$ cat src/rtl/axil_read_arbiter_pkg.sv
// Shared definitions for the AXI-Lite read arbiter: FSM encoding, the data
// value returned with a timeout error, and a small index-wrapping helper.
package axil_read_arbiter_pkg;

  typedef enum logic [1:0] {
    ST_IDLE = 2'd0,
    ST_ADDR = 2'd1,
    ST_DATA = 2'd2
  } arb_state_t;

  localparam int unsigned TIMEOUT_ERR_DATA = 0;
  localparam int CNT_W = 16;

  // Next index after cur, wrapping at n.
  function automatic int wrap_inc(input int cur, input int n);
    return (cur + 1 >= n) ? 0 : cur + 1;
  endfunction

endpackage

$ cat src/rtl/axil_read_arbiter_if.sv
// Requester-side and AXI-Lite read-slave-side signals of the arbiter.
// Handshakes: a transfer happens on a rising ACLK edge where valid and ready
// are both high; REQ_VALID/M_ARVALID hold with stable payload until then.
interface axil_read_arbiter_if #(
  parameter int REG_WIDTH = 32,
  parameter int NUM_REQ   = 4
);
  localparam int IDX_W = $clog2(NUM_REQ);

  logic [NUM_REQ-1:0]           REQ_VALID;
  logic [NUM_REQ*REG_WIDTH-1:0] REQ_ADDR;
  logic [NUM_REQ-1:0]           REQ_READY;
  logic [NUM_REQ-1:0]           RSP_VALID;
  logic [REG_WIDTH-1:0]         RSP_DATA;
  logic                         RSP_ERR;
  logic [IDX_W-1:0]             GRANT_ID;
  logic                         BUSY;
  logic [REG_WIDTH-1:0]         M_ARADDR;
  logic                         M_ARVALID;
  logic                         M_ARREADY;
  logic [REG_WIDTH-1:0]         M_RDATA;
  logic                         M_RVALID;
  logic                         M_RREADY;

  modport master (
    input  REQ_VALID, REQ_ADDR, M_ARREADY, M_RDATA, M_RVALID,
    output REQ_READY, RSP_VALID, RSP_DATA, RSP_ERR, GRANT_ID, BUSY,
           M_ARADDR, M_ARVALID, M_RREADY
  );

  modport slave (
    output REQ_VALID, REQ_ADDR, M_ARREADY, M_RDATA, M_RVALID,
    input  REQ_READY, RSP_VALID, RSP_DATA, RSP_ERR, GRANT_ID, BUSY,
           M_ARADDR, M_ARVALID, M_RREADY
  );

endinterface

$ cat src/rtl/axil_read_arbiter_rr_pick.sv
// Combinational round-robin priority encoder: first set request bit found
// scanning upward from ptr, wrapping modulo NUM_REQ.
module rr_pick #(
  parameter  int NUM_REQ = 4,
  localparam int IDX_W   = $clog2(NUM_REQ)
) (
  input  logic [NUM_REQ-1:0] req,
  input  logic [IDX_W-1:0]   ptr,
  output logic [IDX_W-1:0]   winner,
  output logic               any
);

  int idx;

  // Scan from the farthest offset down so the closest-to-ptr request wins.
  always_comb begin
    winner = '0;
    any    = |req;
    idx    = 0;
    for (int off = NUM_REQ - 1; off >= 0; off--) begin
      idx = int'(ptr) + off;
      if (idx >= NUM_REQ) idx = idx - NUM_REQ;
      if (req[IDX_W'(idx)]) winner = IDX_W'(idx);
    end
  end

endmodule

$ cat src/rtl/axil_read_arbiter.sv
// Round-robin arbiter sharing one AXI-Lite read slave among NUM_REQ
// requesters, one outstanding read at a time, with a timeout abort.
module axil_read_arbiter
  import axil_read_arbiter_pkg::*;
#(
  parameter int REG_WIDTH = 32,
  parameter int NUM_REQ   = 4,
  parameter int TIMEOUT   = 255
) (
  input  logic                 ACLK,
  input  logic                 ARESETN,
  axil_read_arbiter_if.master  bus,
  output arb_state_t           state_dbg
);

  localparam int IDX_W = $clog2(NUM_REQ);
  localparam logic [CNT_W-1:0] TIMEOUT_CNT = CNT_W'(TIMEOUT);

  arb_state_t           state_q, state_d;
  logic [IDX_W-1:0]     ptr_q, ptr_d;
  logic [CNT_W-1:0]     cnt_q, cnt_d;
  logic [NUM_REQ-1:0]   req_ready_q, req_ready_d;
  logic [NUM_REQ-1:0]   rsp_valid_q, rsp_valid_d;
  logic                 rsp_err_q, rsp_err_d;
  logic [REG_WIDTH-1:0] rsp_data_q, rsp_data_d;
  logic [IDX_W-1:0]     grant_q, grant_d;
  logic                 busy_q, busy_d;
  logic [REG_WIDTH-1:0] araddr_q, araddr_d;
  logic                 arvalid_q, arvalid_d;
  logic                 rready_q, rready_d;

  logic [IDX_W-1:0]     pick_winner;
  logic                 pick_any;

  rr_pick #(.NUM_REQ(NUM_REQ)) u_pick (
    .req    (bus.REQ_VALID),
    .ptr    (ptr_q),
    .winner (pick_winner),
    .any    (pick_any)
  );

  always_comb begin
    state_d     = state_q;
    ptr_d       = ptr_q;
    cnt_d       = cnt_q;
    req_ready_d = '0;
    rsp_valid_d = '0;
    rsp_err_d   = 1'b0;
    rsp_data_d  = rsp_data_q;
    grant_d     = grant_q;
    busy_d      = busy_q;
    araddr_d    = araddr_q;
    arvalid_d   = arvalid_q;
    rready_d    = rready_q;

    case (state_q)
      ST_IDLE: begin
        if (pick_any) begin
          araddr_d                 = bus.REQ_ADDR[int'(pick_winner)*REG_WIDTH +: REG_WIDTH];
          arvalid_d                = 1'b1;
          rready_d                 = 1'b1;
          req_ready_d[pick_winner] = 1'b1;
          grant_d                  = pick_winner;
          cnt_d                    = '0;
          busy_d                   = 1'b1;
          state_d                  = ST_ADDR;
        end
      end
      ST_ADDR, ST_DATA: begin
        cnt_d = cnt_q + 1'b1;
        // R completion takes priority; it may arrive together with ARREADY.
        if (bus.M_RVALID && rready_q) begin
          rsp_data_d           = bus.M_RDATA;
          rsp_valid_d[grant_q] = 1'b1;
          arvalid_d            = 1'b0;
          rready_d             = 1'b0;
          busy_d               = 1'b0;
          ptr_d                = IDX_W'(wrap_inc(int'(grant_q), NUM_REQ));
          state_d              = ST_IDLE;
        end else if (cnt_q == TIMEOUT_CNT) begin
          rsp_data_d           = REG_WIDTH'(TIMEOUT_ERR_DATA);
          rsp_valid_d[grant_q] = 1'b1;
          rsp_err_d            = 1'b1;
          arvalid_d            = 1'b0;
          rready_d             = 1'b0;
          busy_d               = 1'b0;
          ptr_d                = IDX_W'(wrap_inc(int'(grant_q), NUM_REQ));
          state_d              = ST_IDLE;
        end else if (state_q == ST_ADDR && bus.M_ARREADY) begin
          arvalid_d = 1'b0;
          state_d   = ST_DATA;
        end
      end
      default: state_d = ST_IDLE;
    endcase
  end

  always_ff @(posedge ACLK or negedge ARESETN) begin
    if (!ARESETN) begin
      state_q     <= ST_IDLE;
      ptr_q       <= '0;
      cnt_q       <= '0;
      req_ready_q <= '0;
      rsp_valid_q <= '0;
      rsp_err_q   <= 1'b0;
      rsp_data_q  <= '0;
      grant_q     <= '0;
      busy_q      <= 1'b0;
      araddr_q    <= '0;
      arvalid_q   <= 1'b0;
      rready_q    <= 1'b0;
    end else begin
      state_q     <= state_d;
      ptr_q       <= ptr_d;
      cnt_q       <= cnt_d;
      req_ready_q <= req_ready_d;
      rsp_valid_q <= rsp_valid_d;
      rsp_err_q   <= rsp_err_d;
      rsp_data_q  <= rsp_data_d;
      grant_q     <= grant_d;
      busy_q      <= busy_d;
      araddr_q    <= araddr_d;
      arvalid_q   <= arvalid_d;
      rready_q    <= rready_d;
    end
  end

  assign bus.REQ_READY = req_ready_q;
  assign bus.RSP_VALID = rsp_valid_q;
  assign bus.RSP_ERR   = rsp_err_q;
  assign bus.RSP_DATA  = rsp_data_q;
  assign bus.GRANT_ID  = grant_q;
  assign bus.BUSY      = busy_q;
  assign bus.M_ARADDR  = araddr_q;
  assign bus.M_ARVALID = arvalid_q;
  assign bus.M_RREADY  = rready_q;
  assign state_dbg     = state_q;

endmodule

$ cat src/flat_wrapper.sv
// flat-port wrapper written by rule: the top's interface ports become plain ports
module axil_read_arbiter_flat import axil_read_arbiter_pkg::*;
#(
  parameter int REG_WIDTH = 32,
  parameter int NUM_REQ   = 4,
  parameter int TIMEOUT   = 255
)
  (ACLK, ARESETN, state_dbg, bus_REQ_VALID, bus_REQ_ADDR, bus_M_ARREADY, bus_M_RDATA, bus_M_RVALID, bus_REQ_READY, bus_RSP_VALID, bus_RSP_DATA, bus_RSP_ERR, bus_GRANT_ID, bus_BUSY, bus_M_ARADDR, bus_M_ARVALID, bus_M_RREADY);
  axil_read_arbiter_if #(.REG_WIDTH(REG_WIDTH), .NUM_REQ(NUM_REQ)) bus_i ();
  input  logic ACLK;
  input  logic ARESETN;
  output arb_state_t state_dbg;
  input wire logic [$bits(bus_i.REQ_VALID)-1:0] bus_REQ_VALID;
  input wire logic [$bits(bus_i.REQ_ADDR)-1:0] bus_REQ_ADDR;
  input wire logic [$bits(bus_i.M_ARREADY)-1:0] bus_M_ARREADY;
  input wire logic [$bits(bus_i.M_RDATA)-1:0] bus_M_RDATA;
  input wire logic [$bits(bus_i.M_RVALID)-1:0] bus_M_RVALID;
  output wire logic [$bits(bus_i.REQ_READY)-1:0] bus_REQ_READY;
  output wire logic [$bits(bus_i.RSP_VALID)-1:0] bus_RSP_VALID;
  output wire logic [$bits(bus_i.RSP_DATA)-1:0] bus_RSP_DATA;
  output wire logic [$bits(bus_i.RSP_ERR)-1:0] bus_RSP_ERR;
  output wire logic [$bits(bus_i.GRANT_ID)-1:0] bus_GRANT_ID;
  output wire logic [$bits(bus_i.BUSY)-1:0] bus_BUSY;
  output wire logic [$bits(bus_i.M_ARADDR)-1:0] bus_M_ARADDR;
  output wire logic [$bits(bus_i.M_ARVALID)-1:0] bus_M_ARVALID;
  output wire logic [$bits(bus_i.M_RREADY)-1:0] bus_M_RREADY;
  assign bus_i.REQ_VALID = bus_REQ_VALID;
  assign bus_i.REQ_ADDR = bus_REQ_ADDR;
  assign bus_i.M_ARREADY = bus_M_ARREADY;
  assign bus_i.M_RDATA = bus_M_RDATA;
  assign bus_i.M_RVALID = bus_M_RVALID;
  assign bus_REQ_READY = bus_i.REQ_READY;
  assign bus_RSP_VALID = bus_i.RSP_VALID;
  assign bus_RSP_DATA = bus_i.RSP_DATA;
  assign bus_RSP_ERR = bus_i.RSP_ERR;
  assign bus_GRANT_ID = bus_i.GRANT_ID;
  assign bus_BUSY = bus_i.BUSY;
  assign bus_M_ARADDR = bus_i.M_ARADDR;
  assign bus_M_ARVALID = bus_i.M_ARVALID;
  assign bus_M_RREADY = bus_i.M_RREADY;
  axil_read_arbiter #(.REG_WIDTH(REG_WIDTH), .NUM_REQ(NUM_REQ), .TIMEOUT(TIMEOUT)) u_core (.ACLK(ACLK), .ARESETN(ARESETN), .bus(bus_i), .state_dbg(state_dbg));
endmodule
$ cat config.mk
export PLATFORM = ihp-sg13g2
export DESIGN_NAME = axil_read_arbiter_flat
export DESIGN_NICKNAME = d
export VERILOG_FILES = /design/src/rtl/axil_read_arbiter_pkg.sv /design/src/rtl/axil_read_arbiter_if.sv /design/src/rtl/axil_read_arbiter_rr_pick.sv /design/src/rtl/axil_read_arbiter.sv /design/src/flat_wrapper.sv
export SDC_FILE = /design/constraint.sdc
export NUM_CORES = 1
export LEC_CHECK = 0
export BUFFER_PORTS_ARGS = -buffer_cell sg13g2_buf_2
export CAP_MARGIN = 10
export CORE_MARGIN = 22
export CORE_UTILIZATION = 35
export CTS_CLUSTER_DIAMETER = 30
export DETAILED_ROUTE_END_ITERATION = 8
export PLACE_DENSITY = 0.67
export SLEW_MARGIN = 20
export SYNTH_ARGS = -nofsm -noshare
export SYNTH_HDL_FRONTEND = slang
export SYNTH_HIERARCHICAL = 1
export SYNTH_SLANG_ARGS = --single-unit
$ cat constraint.sdc
create_clock -name ACLK -period 2.7 [get_ports ACLK]
set_input_delay 0.27 -clock ACLK [delete_from_list [all_inputs] [get_ports ACLK]]
set_output_delay 0.27 -clock ACLK [all_outputs]
set_load 0.02 [all_outputs]
Yosys cells after proc, flatten, opt, wreduce, memory -nomap -nowiden --
Index checks and enable logic that the tools add are counted.
Storage, ports and cells: register bits after elaboration 97, output and inout port bits 80
Operators by class: add/sub/neg operators 9, order comparisons 13, equality and inequality tests 6, shift operators 1, muxes and demuxes 52, reduce and logical (&&, ||, !) cells 15
Operators with widths (count):
- $shiftx 128x8->32 | 1
- $mux 32 | 2
- $pmux 16 s2 | 1
- $mux 2 | 15
- $mux 4 | 5
- $mux 1 | 19
- $add 16x1->16 const B | 1
- $eq 16x8->1 const B | 1
- $lt 2x4->1 const B | 4
- $mux 16 | 1
- $ge 3x3->1 const B | 4
- $bmux 1 s2 | 4
- $reduce_and 2->1 | 4
- $sub 2x1->2 const B | 4
- $add 2x1->3 const B | 2
- $add 2x2->3 const B | 2
- $lt 2x3->1 const B | 2
- $reduce_and 3->1 | 2
- $demux 1 s2 | 2
- $ge 2x1->1 const B | 2
- $logic_and 1x1->1 | 4
- $ne 4x1->1 const B | 1
- $pmux 1 s2 | 2
- $pmux 2 s2 | 1
- other kinds (9) | 10

Logic depth before layout (Yosys ltp) --
Gate-level depths: netlist (run 1).
depth after elaboration 16, mapped depth 8, gate-level depth less buffers 5

By module --
The synthesis (run 1) kept the hierarchy.
By module, submodules not included:
- axil_read_arbiter | instances 1, cells an instance 427, area an instance 9017.5 um2
- rr_pick | instances 1, cells an instance 14, area an instance 136.1 um2

Least setup slack after synthesis (run 1) --
OpenSTA, ideal clock, no wires.
path kind input port to flip-flop, from input bus_REQ_VALID[0], to register u_core.araddr_q[10], in the netlist u_core/bus.M_ARADDR[10], setup time 0.122 ns, arrival time 1.432 ns, required time 2.578 ns, slack 1.146 ns, cell stages on the path 7, buffers on the path 2, cell sequence a21oi_1 > o21ai_1 > a21oi_1 > buf_2 > buf_1 > mux4_1 > mux2_1
Between the ends: longest elaborated chain between the ends 8, elaborated cells between the ends (all ways) 19, classes of those cells shift (1); mux (16); reduce/logical (2)
Ends and longest elaborated chain:
- from (decl) | line flat_wrapper.sv:13 | input wire logic [$bits(bus_i.REQ_VALID)-1:0] bus_REQ_VALID;
- $bmux 1 s2 | line axil_read_arbiter_rr_pick.sv:23 | if (req[IDX_W'(idx)]) winner = IDX_W'(idx);
- $mux 1 (implied by the code) (2 in a row) | line axil_read_arbiter_rr_pick.sv:23
- $mux 2 (3 in a row) | line axil_read_arbiter_rr_pick.sv:23
- $mux 2 * | line axil_read_arbiter_rr_pick.sv:23
- named net u_core.pick_winner[1] | line axil_read_arbiter.sv:32 | logic [IDX_W-1:0] pick_winner;
- $shiftx 128x8->32 * | line axil_read_arbiter.sv:59 | araddr_d = bus.REQ_ADDR[int'(pick_winner)*REG_WIDTH +: REG_WIDTH];
- to (signal assigned) | line axil_read_arbiter.sv:122 | araddr_q <= araddr_d;
- to (decl) | line axil_read_arbiter.sv:28 | logic [REG_WIDTH-1:0] araddr_q, araddr_d;
The timed path passes the listed nets; every way through them passes the cells marked *. The select of a mux whose other input is x is not followed. A chain may end at the register's enable or synchronous reset.

Final worst setup path (run 1) --
from register u_core.state_q[1], in the netlist u_core/state_dbg[1], to register u_core.rsp_data_q[2], in the netlist u_core/bus.RSP_DATA[2]
Between the ends: longest elaborated chain between the ends 3, elaborated cells between the ends (all ways) 4, classes of those cells eq/ne (2); reduce/logical (2)
Ends and longest elaborated chain:
- from (decl) | line axil_read_arbiter.sv:19 | arb_state_t state_q, state_d;
- from (signal assigned) | line axil_read_arbiter.sv:113 | state_q <= state_d;
- $eq 2x2->1 / $eq 2x1->1 (equally long branches) | line axil_read_arbiter.sv:56 | case (state_q)
- $reduce_or 2->1 * | line axil_read_arbiter.sv:56
- $reduce_and 2->1 (no line) *
- to (signal assigned) | line axil_read_arbiter.sv:119 | rsp_data_q <= rsp_data_d;
- to (decl) | line axil_read_arbiter.sv:25 | logic [REG_WIDTH-1:0] rsp_data_q, rsp_data_d;
Mark *: on every way between the ends. The rest lies on a longest branch, timed or not.

==> flow_metrics.py, run 1 <==
metrics = {
    "final_layout": {
        "postLayoutCellArea_um2": 12180,
        "seq_area_um2": 4752,
        "fin_nets": 890,
        "num_antenna_cells": 0,
        "fill_cells": 1438,
        "drive_gt1_share_pct": 36.19,
        "fin_cells": 735,
        "final_util_pct": 47.58,
        "area_delta_synth_final_pct": 33.10,
        "multiInputGateArea_um2": 3901,
    },
    "timing": {
        "finalClockSkew_ns": 0.01041,
        "relSlewSlack_pct": 85.23,
        "worst_pin_slew_ns": 0.3703,
        "fin_crit_sh_pct": 67.65,
        "hold-worst-slack_ns": 0.1365,
        "drv_fanout": 1,
        "final-setup-viol-count": 0,
        "final.setup.tns_ns": 0,
        "drv_slew": 0,
        "finalHoldViolCount": 0,
        "rsz0062_at_grt": "no",
        "setup_ws_ns": 0.8733,
        "fin_crit_ns": 1.827,
        "clock.fmax_mhz": 547.4,
    },
    "status": {
        "status": "finished, violations left",
        "violations": "max-fanout violations",
    },
    "worst_setup_path": {
        "start_kind": "flop",
        "path_class": "flop to flop",
        "cp.required_ns": 2.86,
        "worstPathArrival_ns": 1.99,
        "slowest_delay_ns": 0.36,
        "crit_fanout": 8,
        "worstSetupEndpointType": "flop",
        "crit_path_frequent_cell": "buf_1",
        "cp_cell_sequence": "buf_1, xnor2_1, nor4_2, and2_1, buf_1, buf_1, o21ai_1",
        "slowest_stage": "nor4_2",
    },
    "clocking": {
        "cts_tree": "done",
        "cts_inserted_buffers": 17,
        "cts_buffer_depth": 2,
        "post_cts_resize_count": 0,
        "cts_sinks": 97,
        "hold_buffers": 0,
        "cts_root_buf": "buf_8",
        "h-tree-depth": 4,
        "clkTransAtPathRegs_ns": 0.03,
        "clk_latency_ns": 0.30,
        "cts_setup_buffers": 0,
    },
    "synth": {
        "synthFlopType": "dfrbpq_1",
        "synth_area_leaders": "dfrbpq_1 52%, mux4_1 13%, mux2_1 7.9%",
        "seq_area_frac_synth_pct": 51.91,
        "yosys.area.top_type_share_pct": 51.91,
        "yosysUniqueCellTypes": 32,
        "syn_avg_cell_area_um2": 20.76,
        "synthCells": 441,
        "syn_area_um2": 9154,
        "synth_commonest_cells": "97 x dfrbpq_1, 79 x nand2_1, 40 x mux2_1, 40 x o21ai_1, 32 x mux4_1",
        "synth_top_cell_by_area": "dfrbpq_1",
        "syn_nets": 609,
        "synth-seq-cells": 97,
        "post-synth-top-count-cell": "dfrbpq_1",
        "yosysWarnings": 5,
    },
    "route": {
        "drtAntennaViolNets": 0,
        "wl_per_cell_um": 32.18,
        "drt-total-wl_um": 23650,
        "drc": 0,
        "vias": 4335,
        "drtIter0Drc": 181,
        "firstDrtPassIters": 4,
        "drt-vias-per-instance": 5.898,
    },
    "floorplanning": {
        "std_cell_rows": 42,
        "initial_core_util_pct": 35.75,
        "taps": 0,
        "die_w_um": 205.7,
        "coreArea_um2": 25600,
        "die-area_um2": 42320,
        "die_height_um": 205.7,
        "num_io_pins": 248,
    },
    "pwr": {
        "total_power_mw": 6.572,
        "peakVddDrop_uv": 3271,
        "powerDensity_nw_per_um2": 539.4,
        "leakage_nw": 930.5,
    },
    "global_route": {
        "grt_first_pass_wirelength_um": 34370,
        "grt.overflow.total": 0,
        "grtUsageTotal_pct": 7.237,
        "grt_pass1_vias": 4781,
        "grt_max_degree": 17,
        "antenna_found_initial": 0,
    },
    "worst_hold_path": {
        "hp-class": "input port to flop",
    },
    "job": {
        "drv_cap": 0,
    },
    "placed_design": {
        "dp.cells": 703,
        "preCtsSetupSlack_ns": 0.9031,
        "dpl.hpwl_um": 20020,
        "gp_congestion": 0.6590,
        "port_buffers": 247,
        "place_area_um2": 11350,
    },
}
[critical path: cells and delay by family (launching register included)]
family                 cells  cell delay (ns)
AO/OA/AOI/OAI              1             0.10
XOR/XNOR                   1             0.20
buffers and inverters      3             0.56
flip-flops                 1             0.18
AND/OR/NAND/NOR            2             0.64
[placed cells by master, fill, tap and decap left out, types with 3 or more instances in the layout]
master,n
a21oi_1,12
a221oi_1,6
and2_1,7
and3_1,3
and4_1,3
buf_1,52
buf_16,16
buf_2,247
dfrbpq_1,97
inv_1,30
mux2_1,40
mux4_1,32
nand2_1,79
nand2b_1,8
nand3_1,12
nand4_1,11
nor2_1,16
nor2b_1,3
nor3_1,6
nor4_1,4
o21ai_1,40
[routing by layer]
metal,up-vias,part of all wire (%),wire (um),GRT usage (%)
Metal3,59,54,12850,13.85
Metal5,-,0,0,0
Metal1,2267,-,-,-
Metal2,2009,44,10450,15.16
Metal4,0,1.5,349,0
[cell type report]
cell class / count / share of cell area [%]
Clock buffer: 17 / 6.150
Clock inverter: 15 / 0.6701
Inverter: 15 / 0.6701
Multi-Input combinational cell: 292 / 32.02
Sequential cell: 97 / 39.00
Timing Repair Buffer: 299 / 21.49
[report_power, final]
group / switching, mW / internal [mW]
sequential: 0.214 / 2.75
combinational: 1.16 / 1.11
clock: 0.436 / 0.903
[registers in the layout, summed over array words and instances (netlist names)]
name                  count
u_core/state_dbg          2
u_core/bus.RSP_VALID      4
u_core/cnt_q             16
u_core/ptr_q              2
u_core/bus.GRANT_ID       2
u_core/bus.REQ_READY      4
u_core/bus.M_RREADY       1
u_core/bus.M_ARADDR      32
u_core/bus.RSP_DATA      32
u_core/bus.RSP_ERR        1
u_core/bus.M_ARVALID      1
[worst paths after layout]
path	slack [ns]	cells after the start	endpoint	start
hold / removal	0.14	3	u_core/bus.RSP_DATA[23]	bus_M_RDATA[23]
min in group asynchronous	0.22	1	u_core/cnt_q[7]	ARESETN
setup reg to reg	0.87	7	u_core/bus.RSP_DATA[2]	u_core/state_dbg[1]
max in group asynchronous	1.72	4	u_core/bus.RSP_DATA[15]	ARESETN
setup / recovery	0.87	7	u_core/bus.RSP_DATA[2]	u_core/state_dbg[1]
hold reg to reg	0.29	2	u_core/bus.RSP_DATA[23]	u_core/bus.RSP_DATA[23]
[cells by family (layout without fill, tap and decap cells)]
| group | Yosys count | in the layout | synth area share [%] |
|---|---|---|---|
| DFF | 97 | 97 | 51.91 |
| muxes | 72 | 72 | 21.25 |
| buffers and inverters | 52 | 346 | 5.471 |
| AOI/OAI and AO/OA | 62 | 62 | 6.639 |
| xor gates and xnor gates | 2 | 2 | 0.3171 |
| and+or+nand+nor | 156 | 156 | 14.41 |
No activity file was read; power rests on OpenSTA's default activity.
==> run 2, diff against run 1 <==
--- a/config.mk
+++ b/config.mk
@@ -11,7 +11,7 @@
 export CORE_UTILIZATION = 35
 export CTS_CLUSTER_DIAMETER = 30
 export DETAILED_ROUTE_END_ITERATION = 8
-export PLACE_DENSITY = 0.67
+export PLACE_DENSITY = 0.69
 export SLEW_MARGIN = 20
 export SYNTH_ARGS = -nofsm -noshare
 export SYNTH_HDL_FRONTEND = slang
==> constraint.sdc (replaced) <==
create_clock -name ACLK -period 1.6 [get_ports ACLK]
set_input_delay 0.16 -clock ACLK [delete_from_list [all_inputs] [get_ports ACLK]]
set_output_delay 0.16 -clock ACLK [all_outputs]
set_load 0.02 [all_outputs]
==> flow_metrics.py, run 2 (synthesis results as in run 1) <==
metrics = {
    "worst_setup_path": {
        "crit_fanout": 7,
        "crit_path_frequent_cell": "a21oi_1",
        "cp_cell_sequence": "a21oi_1, o21ai_1, a21oi_1, buf_8, buf_1, mux4_1, mux2_1",
        "r2r_start": "u_core/ptr_q[1]",
        "slowest_delay_ns": 0.29,
        "r2r_setup_slack_ns": 0.20,
        "slowest_stage": "mux4_1",
        "r2r_end": "u_core/bus.M_ARADDR[15]",
        "cp.required_ns": 1.78,
        "start_kind": "flop",
        "path_class": "flop to flop",
        "worstSetupEndpointType": "flop",
        "r2r_cells": 7,
        "worstPathArrival_ns": 1.57,
    },
    "pwr": {
        "p_switching_mw": 3.051,
        "p_clk_share_pct": 20.4,
        "switching_share_pct": 27.40,
        "peakVddDrop_uv": 7494,
        "leakage_nw": 925.8,
        "seqPwrFrac_pct": 45.0,
        "combPwrFrac_pct": 34.6,
        "powerDensity_nw_per_um2": 907.6,
        "power.internal_mw": 8.080,
    },
    "timing": {
        "fin_crit_ns": 1.397,
        "final-setup-viol-count": 0,
        "finalHoldViolCount": 0,
        "fin_crit_sh_pct": 87.29,
        "drv_slew": 0,
        "worst_pin_slew_ns": 0.3223,
        "rsz0062_at_grt": "no",
        "finalClockSkew_ns": 0.003502,
        "relSlewSlack_pct": 87.15,
        "setup_ws_ns": 0.2034,
        "clock.fmax_mhz": 716.0,
        "final.setup.tns_ns": 0,
        "drv_fanout": 1,
    },
    "floorplanning": {
        "coreArea_um2": 25600,
        "die_w_um": 205.7,
        "die_height_um": 205.7,
        "num_io_pins": 248,
        "die-area_um2": 42320,
        "taps": 0,
        "std_cell_rows": 42,
        "initial_core_util_pct": 35.75,
    },
    "placed_design": {
        "dpl.hpwl_um": 19790,
        "preCtsSetupSlack_ns": 0.1853,
        "gp_congestion": 0.6744,
        "port_buffers": 247,
        "dp.cells": 709,
    },
    "final_layout": {
        "seq_area_um2": 4752,
        "num_antenna_cells": 0,
        "mostFrequentLayoutCells": "255 x buf_2, 97 x dfrbpq_1, 79 x nand2_1",
        "fin_nets": 896,
        "layout_commonest_cell": "buf_2",
        "fin_cells": 741,
        "area_delta_synth_final_pct": 33.99,
        "multiInputGateArea_um2": 3901,
        "drive_gt1_share_pct": 37.25,
        "fill_cells": 1455,
    },
    "global_route": {
        "grt_pass1_vias": 4647,
        "grt_max_degree": 17,
        "antenna_found_initial": 0,
        "grt.overflow.total": 0,
        "grtUsageTotal_pct": 7.129,
        "grt_first_pass_wirelength_um": 33590,
    },
    "worst_hold_path": {
        "min_delay_worst_endpoint": "u_core/bus.RSP_DATA[30]",
        "hold_path_startpoint": "bus_M_RDATA[30]",
        "hp-class": "input port to flop",
        "holdPathStages": 3,
    },
    "route": {
        "firstDrtPassIters": 4,
        "drt-vias-per-instance": 5.780,
        "drt-total-wl_um": 23190,
        "drc": 0,
        "wl_per_cell_um": 31.30,
        "vias": 4283,
        "drtAntennaViolNets": 0,
        "drtIter0Drc": 191,
    },
    "status": {
        "violations": "max-fanout violations",
        "status": "finished, violations left",
    },
    "job": {
        "drv_cap": 0,
    },
    "clocking": {
        "cts_root_buf": "buf_8",
        "clk_latency_ns": 0.30,
        "clkTransAtPathRegs_ns": 0.03,
        "cts_tree": "done",
        "post_cts_resize_count": 0,
        "hold_buffers": 0,
        "cts_buffer_depth": 2,
        "h-tree-depth": 4,
        "cts_inserted_buffers": 17,
        "cts_setup_buffers": 0,
        "cts_sinks": 97,
    },
}
[run 2: metrics by stage]
| stage | instance area [um^2] | total power [mW] | utilization [%] | hold WS [ns] |
|---|---|---|---|---|
| CTS | 12270 | 11.22 | 47.90 | 0.005967 |
| finish | 12270 | 11.13 | 47.90 | 0.02296 |
| detailed placement | 11430 | 8.937 | 44.66 | 0.2856 |
| global placement | 11430 | 8.848 | 44.66 | 0.2809 |
| global route | 12270 | 11.65 | 47.90 | 0.006846 |
| floorplan | 9154 | 7.528 | - | 0.2556 |
[run 2: critical path, delay by kind of cell, from the launching register on]
| kind | cells | cell delay, ns |
|---|---|---|
| compound gates | 3 | 0.32 |
| buf+inv | 2 | 0.34 |
| mux | 2 | 0.40 |
| flops | 1 | 0.22 |
[run 2: routing by layer]
layer / global-route usage (%) / wire (um) / up-vias
Metal5: 0 / 0 / -
Metal4: 0 / 232 / 0
Metal2: 14.58 / 10040 / 1956
Metal1: - / - / 2270
Metal3: 13.92 / 12910 / 57
[run 2: how the worst max path moves through the flow]
stage	from	to	slack, ns
2_1_floorplan	u_core/ptr_q[1]	u_core/bus.M_ARADDR[10]	0.11
3_3_place_gp	bus_REQ_VALID[0]	u_core/bus.M_ARADDR[5]	0.21
3_5_place_dp	bus_REQ_VALID[0]	u_core/bus.M_ARADDR[3]	0.19
4_1_cts	u_core/ptr_q[1]	u_core/bus.M_ARADDR[3]	0.20
5_1_grt	u_core/ptr_q[1]	u_core/bus.M_ARADDR[1]	0.12
6_report	u_core/ptr_q[1]	u_core/bus.M_ARADDR[15]	0.20
[run 2: power by group through the flow]
stage | combinational [mW] | clock [mW] | sequential, mW
2_1_floorplan | 2.08 | 0 | 5.45
3_3_place_gp | 3.83 | 0 | 5.02
3_5_place_dp | 3.90 | 0 | 5.04
4_1_cts | 3.89 | 2.31 | 5.03
5_1_grt | 4.16 | 2.40 | 5.10
6_report | 3.85 | 2.27 | 5.01
[run 2: cell type report]
type / count / area share (%)
inverters: 15 / 0.6657
flip-flops and latches: 97 / 38.74
repair buffers: 305 / 22.01
multi-input cells: 292 / 31.80
clock inverters: 15 / 0.6657
clock buffers: 17 / 6.109
==> run 3, diff against run 2 <==
--- a/config.mk
+++ b/config.mk
@@ -8,10 +8,10 @@
 export BUFFER_PORTS_ARGS = -buffer_cell sg13g2_buf_2
 export CAP_MARGIN = 10
 export CORE_MARGIN = 22
-export CORE_UTILIZATION = 35
+export CORE_UTILIZATION = 44
 export CTS_CLUSTER_DIAMETER = 30
 export DETAILED_ROUTE_END_ITERATION = 8
-export PLACE_DENSITY = 0.69
+export PLACE_DENSITY = 0.83
 export SLEW_MARGIN = 20
 export SYNTH_ARGS = -nofsm -noshare
 export SYNTH_HDL_FRONTEND = slang
==> flow_metrics.py, run 3 (synthesis results as in run 1) <==
metrics = {
    "worst_setup_path": {
        "crit_cells": 6,
        "crit_fanout": 8,
        "path_class": "flop to flop",
        "r2r_end": "u_core/bus.M_ARADDR[30]",
        "slowest_stage": "dfrbpq_1",
        "critPathTopFamily": "multiplexers",
        "worstSetupEndpointType": "flop",
        "crit_path_frequent_cell": "mux2_1",
        "startpoint": "u_core/ptr_q[1]",
        "worstPathArrival_ns": 1.59,
        "crit_buf_inv": 2,
        "r2r_setup_slack_ns": 0.19,
        "r2r_cells": 6,
        "start_kind": "flop",
        "cp_cell_sequence": "mux2_1, a221oi_1, buf_8, buf_1, mux4_1, mux2_1",
        "r2r_start": "u_core/ptr_q[1]",
        "slowest_delay_ns": 0.23,
        "critPathCapture": "u_core/bus.M_ARADDR[30]",
        "cp.required_ns": 1.78,
    },
    "timing": {
        "final.setup.tns_ns": 0,
        "fin_crit_ns": 1.415,
        "rsz0062_at_grt": "no",
        "finalClockSkew_ns": 0.007038,
        "final-setup-viol-count": 0,
        "fin_crit_sh_pct": 88.42,
        "setup_ws_ns": 0.1852,
        "worst_pin_slew_ns": 0.2690,
        "hold-worst-slack_ns": 0.02717,
        "relSlewSlack_pct": 89.27,
        "drv_slew": 0,
        "finalHoldViolCount": 0,
        "drv_fanout": 1,
        "clock.fmax_mhz": 706.8,
    },
    "placed_design": {
        "dpl.hpwl_um": 20150,
        "preCtsSetupSlack_ns": 0.2049,
        "port_buffers": 247,
        "gp_congestion": 0.6580,
    },
    "pwr": {
        "total_power_mw": 11.22,
        "leakage_nw": 591.3,
        "combPwrFrac_pct": 35.0,
        "switching_share_pct": 27.58,
        "seqPwrFrac_pct": 44.8,
        "peakVddDrop_uv": 10240,
        "powerDensity_nw_per_um2": 908.7,
        "p_clk_share_pct": 20.2,
        "power.internal_mw": 8.123,
        "p_switching_mw": 3.093,
    },
    "floorplanning": {
        "num_io_pins": 248,
        "initial_core_util_pct": 45.45,
        "die_w_um": 188.2,
        "die_height_um": 188.2,
        "coreArea_um2": 20140,
        "std_cell_rows": 37,
        "die-area_um2": 35430,
        "taps": 0,
    },
    "global_route": {
        "grt_pass1_vias": 4770,
        "grt_max_degree": 17,
        "antenna_found_initial": 0,
        "grt_first_pass_wirelength_um": 34520,
        "grtUsageTotal_pct": 8.714,
        "grt.overflow.total": 0,
    },
    "clocking": {
        "cts_inserted_buffers": 17,
        "cts_buffer_depth": 2,
        "cts_tree": "done",
        "post_cts_resize_count": 0,
        "cts_setup_buffers": 0,
        "cts_root_buf": "buf_8",
        "cts_sinks": 97,
        "clkTransAtPathRegs_ns": 0.03,
        "clk_latency_ns": 0.29,
        "hold_buffers": 0,
        "h-tree-depth": 4,
    },
    "route": {
        "firstDrtPassIters": 6,
        "wl_per_cell_um": 31.68,
        "drc": 0,
        "drtIter0Drc": 274,
        "vias": 4524,
        "drtAntennaViolNets": 0,
        "drt-total-wl_um": 23700,
        "drt-vias-per-instance": 6.048,
    },
    "job": {
        "drv_cap": 0,
    },
    "final_layout": {
        "layout_commonest_cell": "buf_2",
        "area_delta_synth_final_pct": 34.85,
        "drive_gt1_share_pct": 36.76,
        "mostFrequentLayoutCells": "252 x buf_2, 97 x dfrbpq_1, 79 x nand2_1",
        "fin_nets": 903,
        "fill_cells": 962,
        "num_antenna_cells": 0,
    },
    "worst_hold_path": {
        "hp-class": "input port to flop",
    },
    "status": {
        "violations": "max-fanout violations",
        "status": "finished, violations left",
    },
}
-- run 3: through the flow --
| stage | util, % | area (um^2) | std cells |
|---|---|---|---|
| after global routing | 61.29 | 12340 | 748 |
| after detailed placement | 57.16 | 11510 | 716 |
| after global placement | 57.13 | 11510 | 715 |
| after CTS | 61.29 | 12340 | 748 |
| final | 61.29 | 12340 | 748 |
| after floorplan | - | 9154 | 441 |
-- run 3: how the worst min path moves through the flow --
stage,endpoint,start,cells after the start,slack (ns)
floorplan,u_core/bus.GRANT_ID[0],ARESETN,0,0.26
global placement,u_core/bus.RSP_DATA[6],u_core/bus.RSP_DATA[6],2,0.28
detailed placement,u_core/bus.RSP_DATA[15],u_core/bus.RSP_DATA[15],2,0.29
CTS,u_core/bus.RSP_DATA[21],bus_M_RDATA[21],3,0.004
global route,u_core/bus.RSP_DATA[27],bus_M_RDATA[27],3,0.002
finish,u_core/bus.RSP_DATA[2],bus_M_RDATA[2],3,0.03
-- run 3: final cells by class --
type                       instances  area, um^2  share of cell area (%)
clock buffer                      17       749.3                   6.071
sequential                        97        4752                   38.50
timing repair buffer             312        2778                   22.50
inverter                          15       81.65                  0.6615
clock inverter                    15       81.65                  0.6615
multi-input combinational        292        3901                   31.60
-- run 3: layer usage --
| layer | track usage (%) | wire length (um) |
|---|---|---|
| Metal2 | 19.01 | 10560 |
| Metal3 | 15.83 | 12310 |
| Metal4 | 0.3389 | 795 |
| Metal5 | 0 | 28 |
-- run 3: power by group through the flow --
| stage | clock (mW) | sequential, mW | combinational [mW] |
|---|---|---|---|
| 2_1_floorplan | 0 | 5.45 | 2.08 |
| 3_3_place_gp | 0 | 5.02 | 3.82 |
| 3_5_place_dp | 0 | 5.06 | 3.93 |
| 4_1_cts | 2.30 | 5.04 | 3.94 |
| 5_1_grt | 2.39 | 5.12 | 4.20 |
| 6_report | 2.26 | 5.03 | 3.93 |
-- run 3: worst reg2reg max path, delay by kind of cell (launching register included) --
family	cells	stage delay, ns
mux	3	0.50
buf+inv	2	0.36
compound gates	1	0.23
flops	1	0.23
